**src/rtl/max_tracker.sv**
```systemverilog
// Streaming arg-max tracker.
// Each accepted beat carries NUM_LANES (score, row, col) candidates plus a lane
// mask. Stage 1 reduces the unmasked lanes of a beat to a single tuple; stage 2
// folds that tuple into the running frame maximum. A frame is opened by start,
// closed by an accepted beat with in_last, and its result is held in DONE until
// the consumer handshakes it away. Results stay visible until the next start.
module max_tracker #(
  localparam int SCORE_WIDTH    = 16,
  localparam int ROW_BITS_WIDTH = 12,
  localparam int COL_BITS_WIDTH = 12,
  parameter int NUM_LANES = 16,
  parameter int SCORE_W   = SCORE_WIDTH,
  parameter int ROW_W     = ROW_BITS_WIDTH,
  parameter int COL_W     = COL_BITS_WIDTH,
  parameter int CNT_W     = 8,
  parameter int TIE_LAST  = 0
) (
  input  logic                               clk,
  input  logic                               rst_n,
  input  logic                               start,
  input  logic                               in_valid,
  output logic                               in_ready,
  input  logic                               in_last,
  input  logic [NUM_LANES-1:0]               lane_mask,
  input  logic [NUM_LANES-1:0][SCORE_W-1:0]  score_in,
  input  logic [NUM_LANES-1:0][ROW_W-1:0]    row_in,
  input  logic [NUM_LANES-1:0][COL_W-1:0]    col_in,
  output logic                               out_valid,
  input  logic                               out_ready,
  output logic [SCORE_W-1:0]                 max_score,
  output logic [ROW_W-1:0]                   max_row,
  output logic [COL_W-1:0]                   max_col,
  output logic                               max_found,
  output logic [CNT_W-1:0]                   beat_cnt
);

  typedef enum logic [1:0] {
    IDLE  = 2'd0,
    ACCUM = 2'd1,
    DRAIN = 2'd2,
    DONE  = 2'd3
  } state_e;

  state_e state_q;
  logic   in_ready_q;
  logic   out_valid_q;
  logic   accept;

  // Stage-1 combinational reduction result
  logic               red_any;
  logic [SCORE_W-1:0] red_score;
  logic [ROW_W-1:0]   red_row;
  logic [COL_W-1:0]   red_col;

  // Stage-1 registered tuple
  logic               s1_valid_q;
  logic               s1_any_q;
  logic [SCORE_W-1:0] s1_score_q;
  logic [ROW_W-1:0]   s1_row_q;
  logic [COL_W-1:0]   s1_col_q;

  // Running frame result
  logic [SCORE_W-1:0] max_score_q;
  logic [ROW_W-1:0]   max_row_q;
  logic [COL_W-1:0]   max_col_q;
  logic               max_found_q;
  logic [CNT_W-1:0]   beat_cnt_q;

  // Candidates are always visited in arrival order, so strict-greater keeps the
  // earliest of equal scores and greater-or-equal lets the latest replace it.
  function automatic logic wins(input logic [SCORE_W-1:0] cand,
                                input logic [SCORE_W-1:0] cur);
    if (TIE_LAST != 0) return cand >= cur;
    else               return cand >  cur;
  endfunction

  assign accept = in_valid & in_ready_q;

  // Reduce the unmasked lanes of the current beat, lowest lane first.
  always_comb begin
    // NOTE: every variable gets a default before the loop so no path leaves it
    // unassigned, which would otherwise infer a latch.
    red_any   = 1'b0;
    red_score = '0;
    red_row   = '0;
    red_col   = '0;
    for (int i = 0; i < NUM_LANES; i++) begin
      if (lane_mask[i] && (!red_any || wins(score_in[i], red_score))) begin
        red_any   = 1'b1;
        red_score = score_in[i];
        red_row   = row_in[i];
        red_col   = col_in[i];
      end
    end
  end

  // Frame control FSM with registered handshake outputs.
  always_ff @(posedge clk or negedge rst_n) begin
    if (!rst_n) begin
      state_q     <= IDLE;
      in_ready_q  <= 1'b0;
      out_valid_q <= 1'b0;
    end else begin
      // NOTE: sequential state uses non-blocking assignments so every register
      // samples pre-edge values regardless of statement order.
      case (state_q)
        IDLE: begin
          if (start) begin
            state_q    <= ACCUM;
            in_ready_q <= 1'b1;
          end
        end
        ACCUM: begin
          if (accept && in_last) begin
            state_q    <= DRAIN;
            in_ready_q <= 1'b0;
          end
        end
        DRAIN: begin
          state_q     <= DONE;
          out_valid_q <= 1'b1;
        end
        DONE: begin
          if (out_ready) begin
            state_q     <= IDLE;
            out_valid_q <= 1'b0;
          end
        end
        default: begin
          state_q     <= IDLE;
          in_ready_q  <= 1'b0;
          out_valid_q <= 1'b0;
        end
      endcase
    end
  end

  // Stage 1: capture the per-beat reduction at the acceptance edge.
  always_ff @(posedge clk or negedge rst_n) begin
    if (!rst_n) begin
      s1_valid_q <= 1'b0;
      s1_any_q   <= 1'b0;
      s1_score_q <= '0;
      s1_row_q   <= '0;
      s1_col_q   <= '0;
    end else begin
      s1_valid_q <= accept;
      if (accept) begin
        s1_any_q   <= red_any;
        s1_score_q <= red_score;
        s1_row_q   <= red_row;
        s1_col_q   <= red_col;
      end
    end
  end

  // Stage 2: merge the registered tuple into the running max; count beats.
  always_ff @(posedge clk or negedge rst_n) begin
    if (!rst_n) begin
      max_score_q <= '0;
      max_row_q   <= '0;
      max_col_q   <= '0;
      max_found_q <= 1'b0;
      beat_cnt_q  <= '0;
    end else if (state_q == IDLE && start) begin
      max_score_q <= '0;
      max_row_q   <= '0;
      max_col_q   <= '0;
      max_found_q <= 1'b0;
      beat_cnt_q  <= '0;
    end else begin
      // The first valid candidate of a frame always loads, even a zero score.
      if (s1_valid_q && s1_any_q && (!max_found_q || wins(s1_score_q, max_score_q))) begin
        max_score_q <= s1_score_q;
        max_row_q   <= s1_row_q;
        max_col_q   <= s1_col_q;
        max_found_q <= 1'b1;
      end
      if (accept && (beat_cnt_q != {CNT_W{1'b1}})) begin
        beat_cnt_q <= beat_cnt_q + CNT_W'(1);
      end
    end
  end

  assign in_ready  = in_ready_q;
  assign out_valid = out_valid_q;
  assign max_score = max_score_q;
  assign max_row   = max_row_q;
  assign max_col   = max_col_q;
  assign max_found = max_found_q;
  assign beat_cnt  = beat_cnt_q;

endmodule
```
**config.mk**
```make
export PLATFORM = ihp-sg13g2
export DESIGN_NAME = max_tracker
export DESIGN_NICKNAME = d
export VERILOG_FILES = /design/src/rtl/max_tracker.sv
export SDC_FILE = /design/constraint.sdc
export NUM_CORES = 1
export LEC_CHECK = 0
export BUFFER_PORTS_ARGS = -buffer_cell sg13g2_buf_2
export CAP_MARGIN = 10
export CORE_ASPECT_RATIO = 2
export CORE_MARGIN = 20
export CORE_UTILIZATION = 35
export DETAILED_ROUTE_END_ITERATION = 10
export SLEW_MARGIN = 5
export SYNTH_ARGS = -nofsm -noshare
export SYNTH_HDL_FRONTEND = slang
export SYNTH_SLANG_ARGS = --single-unit
```
**constraint.sdc**
```tcl
create_clock -name clk -period 14.4 [get_ports clk]
set_input_delay 1.44 -clock clk [delete_from_list [all_inputs] [get_ports clk]]
set_output_delay 1.44 -clock clk [all_outputs]
set_load 0.02 [all_outputs]
```
==> impl_metrics.toml, run 1 <==
[sta]
relSlewSlack_pct = 84.3
max_freq_ghz = 0.0592
clock_skew_ns = 0.00711
hold_violations = 0
setup_violations = 40
post-route-period-util_pct = 117
drv_slew = 0
holdWs_ns = 0.308
tightest_slew_ns = 0.394
period_minus_slack_ns = 16.89
layout_setup_ws_ns = -2.49
fanout_violations = 0
rsz0062_at_grt = "true"

[synth]
synth_top_cell_by_area = "mux2_1"
synth_fp_nets = 4772
ys_top_cells_by_count = "nand2_1 (407), mux2_1 (388), nor2_1 (363)"
synth-seq-cells = 95
syn_area_mm2 = 0.0469
ys_types = 41
synth_top_cell_area_share_pct = 15.0
synth_ff_type = "dfrbpq_1"
yosys_warnings = 1
yosys-top-cells-area = "mux2_1 (15%), dfrbpq_1 (9.9%), o21ai_1 (6.5%)"
synthCells = 4110
synth.most_common_cell = "nand2_1"
yosysSeqAreaShare_pct = 9.92
syn_avg_cell_area_um2 = 11.4

[global_routing]
grt_usage_pct = 13.0
grt_max_degree = 9
grt_antenna_before_repair = 1
grt-ovfl-total = 0
grt_pass1_vias = 30900
grt_first_pass_wirelength_um = 245000

[critical_path]
crit_path_start_kind = "primary input"
slowest_delay_ns = 0.28
end_kind = "flip-flop"
cp_data_arrival_time_ns = 16.99
startpoint = "score_in[26]"
reg2regPathDepth = 14
cpMaxStageDelayCell = "or4_1"
cp_max_fo = 8
cp.buffers_inverters = 40
r2r_setup_slack_ns = 12.07
timing.rr.start = "max_score[15]"
r2r-end = "max_col[10]"
crit_family = "simple AND/OR/NAND/NOR gates"
required_ns = 14.50
setup.worst_path.class = "in2reg"
critPathMostFrequentCell = "buf_2"

[floorplan]
tap_cells = 0
die_area_mm2 = 0.167
initial_core_util_pct = 35.3
coreArea_mm2 = 0.133
placementRows = 136
die_h_um = 558
ios = 713
die_width_um = 299

[placed_design]
dp_slack_ns = -3.38
dpl.hpwl_um = 155000
io_buffers = 712
place_congestion = 0.683

[cts]
cts-root-buf = "buf_16"
insertion_delay_ns = 0.24
path_clk_slew_ns = 0.02
cts_tree = "built"
h-tree-depth = 4
cts_buffers = 25
cts_hold_buf = 0
cts.path.max_buffers = 3
clock-sinks = 95

[status]
violations = "setup timing"
status = "complete, but fails checks"

[route]
drt-wirelength-per-cell_um = 31.9
route.final.wire_length_um = 175000
via_count = 35200
drtIter0Drc = 3236
drt_first_pass_iters = 5
final_antenna_net_count = 0
route.detailed.drc = 0
via_per_inst = 6.41

[power]
cellPowerDensity_mw_per_mm2 = 74.6
p_leak_nw = 4890
peakVddDrop_uv = 2820
power_w = 0.00445

[run]
drv_cap = 0

[worst_hold_path]
hold_start = "state_q[0]"
min_to = "state_q[0]"
worstHoldPathType = "reg2reg"
holdPathStages = 1

[finish]
layout-drive-gt1-share_pct = 21.2
num_antenna_cells = 0
nets = 6154
area_growth_pct = 27.0
final_util_pct = 44.8
[per-stage QoR]
step / instances / instance area (um^2) / setup TNS, ns
final: 5491 / 59600 / -97.54
after global routing: 5491 / 59600 / -132.72
after floorplan: 4110 / 47100 / -31.51
after CTS: 5416 / 58000 / -86.01
after detailed placement: 5335 / 56000 / -132.28
after global placement: 5335 / 56000 / -123.99
[flip-flops by register name, indices dropped and copies added, names as in the netlist, 2 cells and up]
signal      count
max_score      16
s1_score_q     16
max_col        12
max_row        12
s1_col_q       12
s1_row_q       12
beat_cnt        8
state_q         2
[worst max-delay path by stage]
stage	end	slack, ns	cells past startpoint
2_1_floorplan	s1_score_q[1]	-0.87	123
3_3_place_gp	s1_score_q[6]	-3.16	118
3_5_place_dp	s1_score_q[6]	-3.38	118
4_1_cts	s1_score_q[6]	-2.21	127
5_1_grt	s1_col_q[3]	-3.35	123
6_report	s1_score_q[7]	-2.49	121
[cell usage in the layout, fill, tap and decap left out, types with 6 or more instances in the layout]
cell / instances
a21oi_2: 58
and2_1: 91
buf_16: 38
nor4_1: 28
or4_1: 23
and2_2: 6
nand4_1: 59
nand2_2: 22
buf_4: 33
nor3_2: 10
nand3_1: 128
buf_1: 952
nand2b_2: 7
o21ai_1: 334
nand2_1: 395
a22oi_1: 127
nor2_1: 356
buf_8: 80
nor4_2: 35
a221oi_1: 101
nor3_1: 81
inv_1: 269
a21oi_1: 313
or2_1: 50
xnor2_1: 103
nor2_2: 10
and4_1: 27
nand3b_1: 45
buf_2: 839
and3_1: 34
mux2_1: 383
mux2_2: 8
xor2_1: 49
dfrbpq_1: 95
nand2b_1: 109
nor2b_1: 75
or3_1: 21
a21o_1: 78
[layer usage]
metal | global-route usage (%) | wire length [um] | vias to the layer above
Metal3 | 18.5 | 72100 | 2305
Metal4 | 2.26 | 21500 | 36
Metal5 | 0.0371 | 314 | -
Metal1 | - | - | 16900
Metal2 | 32.8 | 81400 | 16000
[logic make-up (layout without fill, tap and decap cells)]
group                  after synthesis  in the layout  synth area share (%)
AND/OR/NAND/NOR                   1621           1621                  30.8
AO/OA/AOI/OAI                     1016           1016                  22.4
XOR/XNOR                           152            152                  4.70
buffers and inverters              832           2213                  16.8
flip-flops                          95             95                  9.92
multiplexers                       394            394                  15.4
[where the power goes]
part           internal (W)  switching [W]
Combinational       0.00178        0.00176
Clock              0.000252      0.0000986
Sequential         0.000500      0.0000496
Total               0.00253        0.00191
[cell type report]
| class | instances | area [um^2] |
|---|---|---|
| clock buffers | 25 | 1130 |
| clock inverters | 1 | 5.44 |
| fillers | 8656 | 73400 |
| inverters | 270 | 1470 |
| multi-input cells | 3183 | 34900 |
| flip-flops and latches | 95 | 4650 |
| repair buffers | 1917 | 17500 |
[repair_timing]
item                       in CTS  in global routing
setup endpoints to repair      40                 40
setup buffers                  57                 82
gates resized for setup        77                146
cloned                          0                  0
pin swaps                      97                167
(Power assumes the default switching activity.)
==> run 2, diff against run 1 <==
--- a/config.mk
+++ b/config.mk
@@ -9,8 +9,9 @@
 export CAP_MARGIN = 10
 export CORE_ASPECT_RATIO = 2
 export CORE_MARGIN = 20
-export CORE_UTILIZATION = 35
+export CORE_UTILIZATION = 53
 export DETAILED_ROUTE_END_ITERATION = 10
+export PLACE_DENSITY = 0.8
 export SLEW_MARGIN = 5
 export SYNTH_ARGS = -nofsm -noshare
 export SYNTH_HDL_FRONTEND = slang
==> run 2 against run 1 <==
Against the previous run:
- the run still ends with setup timing unresolved
- wire length up 4.0%
- combinational power rose by 3%
- count of clock-buffer cells in the layout is the same
- critical endpoint is now s1_col_q[3]
- fmax is 4.6% lower
- critical path depth rose by 2
- utilization rose by 24 points
- sequential power rose by 1%
- largest cell class unchanged
- sequential share of layout area is essentially flat
- worst hold slack gained 0.0030 ns
- clock skew rose by 0.0021 ns
==> impl_metrics.toml, run 2 (synthesized netlist as in run 1, its figures left out) <==
[status]
status = "complete, but fails checks"
violations = "setup timing"

[route]
via_count = 38300
route.detailed.drc = 0
drt_first_pass_iters = 8
drt-wirelength-per-cell_um = 33.0
drtIter0Drc = 4873
route.final.wire_length_um = 182000
via_per_inst = 6.93
final_antenna_net_count = 0

[cts]
insertion_delay_ns = 0.24
path_clk_slew_ns = 0.02
cts-root-buf = "buf_16"
h-tree-depth = 4
cts_hold_buf = 0
cts_tree = "built"
cts.path.max_buffers = 3
clock-sinks = 95
cts_buffers = 25

[floorplan]
coreArea_mm2 = 0.0872
die_area_mm2 = 0.115
die_width_um = 250
tap_cells = 0
ios = 713
initial_core_util_pct = 53.8
placementRows = 110
die_h_um = 461

[sta]
relSlewSlack_pct = 82.1
clock_skew_ns = 0.00917
rsz0062_at_grt = "true"
tightest_slew_ns = 0.448
fanout_violations = 0
setup_violations = 40
holdWs_ns = 0.311
post-route-period-util_pct = 123
tns_ns = -128.48
period_minus_slack_ns = 17.71
max_freq_ghz = 0.0565
hold_violations = 0
drv_slew = 0
layout_setup_ws_ns = -3.31

[worst_hold_path]
worstHoldPathType = "reg2reg"

[critical_path]
setup.worst_path.class = "in2reg"
startpoint = "score_in[12]"
end_kind = "flip-flop"
crit_path_start_kind = "primary input"
cp_max_fo = 8
r2r-end = "max_col[7]"
required_ns = 14.50
timing.rr.start = "s1_score_q[14]"
crit_end = "s1_col_q[3]"
reg2regPathDepth = 13
cpMaxStageDelayCell = "nor4_1"
r2r_setup_slack_ns = 11.80
critPathMostFrequentCell = "o21ai_1"
slowest_delay_ns = 0.32
cp_data_arrival_time_ns = 17.81

[finish]
nets = 6187
area_growth_pct = 27.3
postLayoutCellArea_mm2 = 0.0597
final_common_cell = "buf_1"
num_antenna_cells = 0
layout-drive-gt1-share_pct = 21.1
layout_common_cells = "buf_1 (1001), buf_2 (831), nand2_1 (395)"

[power]
power_w = 0.00457
pwr-share-seq_pct = 12.2
cellPowerDensity_mw_per_mm2 = 76.5
swShare_pct = 44.9
p_comb_share_pct = 79.9
p_int_w = 0.00252
clock_power_share_pct = 7.9
p_switching_w = 0.00205
peakVddDrop_uv = 6700
p_leak_nw = 2170

[global_routing]
grt_pass1_vias = 32400
grt_usage_pct = 19.4
grt_antenna_before_repair = 0
grt_max_degree = 9
grt_first_pass_wirelength_um = 251000
grt-ovfl-total = 0

[placed_design]
placed_area_mm2 = 0.0556
dpl.hpwl_um = 147000
io_buffers = 712
place_congestion = 0.695

[run]
drv_cap = 0
-- run 2: per-layer routing --
layer	GRT usage, %	vias up	wire (um)
Metal1	-	17000	-
Metal2	49.4	17000	76500
Metal3	23.2	4125	63800
Metal4	8.31	237	40300
Metal5	0.297	-	1790
-- run 2: area by class of cell --
class,instances,area [um^2]
clock inverter,1,5.44
sequential,95,4650
clock buffer,25,1130
timing repair buffer,1950,17500
inverter,270,1480
fill,4324,27500
multi-input combinational,3183,35000
-- run 2: what timing repair did --
| item | in CTS | in global routing |
|---|---|---|
| resized for setup | 162 | 98 |
| setup buffers | 115 | 78 |
| pin swaps | 192 | 149 |
| setup endpoints to repair | 40 | 40 |
-- run 2: how the worst min path moves through the flow --
stage,slack (ns),start,to,cells past startpoint
5_1_grt,0.31,state_q[0],state_q[0],1
6_report,0.31,state_q[0],state_q[0],1
3_3_place_gp,0.29,s1_valid_q,max_found,2
4_1_cts,0.31,state_q[0],state_q[0],1
3_5_place_dp,0.30,state_q[0],state_q[0],1
2_1_floorplan,0.28,s1_col_q[0],s1_col_q[0],2
-- run 2: stage by stage --
stage | util [%] | instances | setup WS [ns]
after floorplan | - | 4110 | -0.865
after global placement | 63.7 | 5316 | -2.57
after detailed placement | 63.7 | 5316 | -3.00
after CTS | 67.1 | 5454 | -2.08
after global routing | 68.5 | 5524 | -3.86
final | 68.5 | 5524 | -3.31
-- run 2: critical path, delay by kind of cell --
family	cells	cell delay, ns
simple gates	29	4.44
mux	8	1.25
xor+xnor	3	0.33
buf+inv	42	4.44
compound gates	41	5.86
-- run 2: power by group through the flow --
stage	registers, W	clock network (W)	logic [W]
floorplan	0.000561	0	0.00237
finish	0.000558	0.000360	0.00365
detailed placement	0.000550	0	0.00314
CTS	0.000552	0.000353	0.00337
global placement	0.000546	0	0.00306
global route	0.000561	0.000365	0.00385
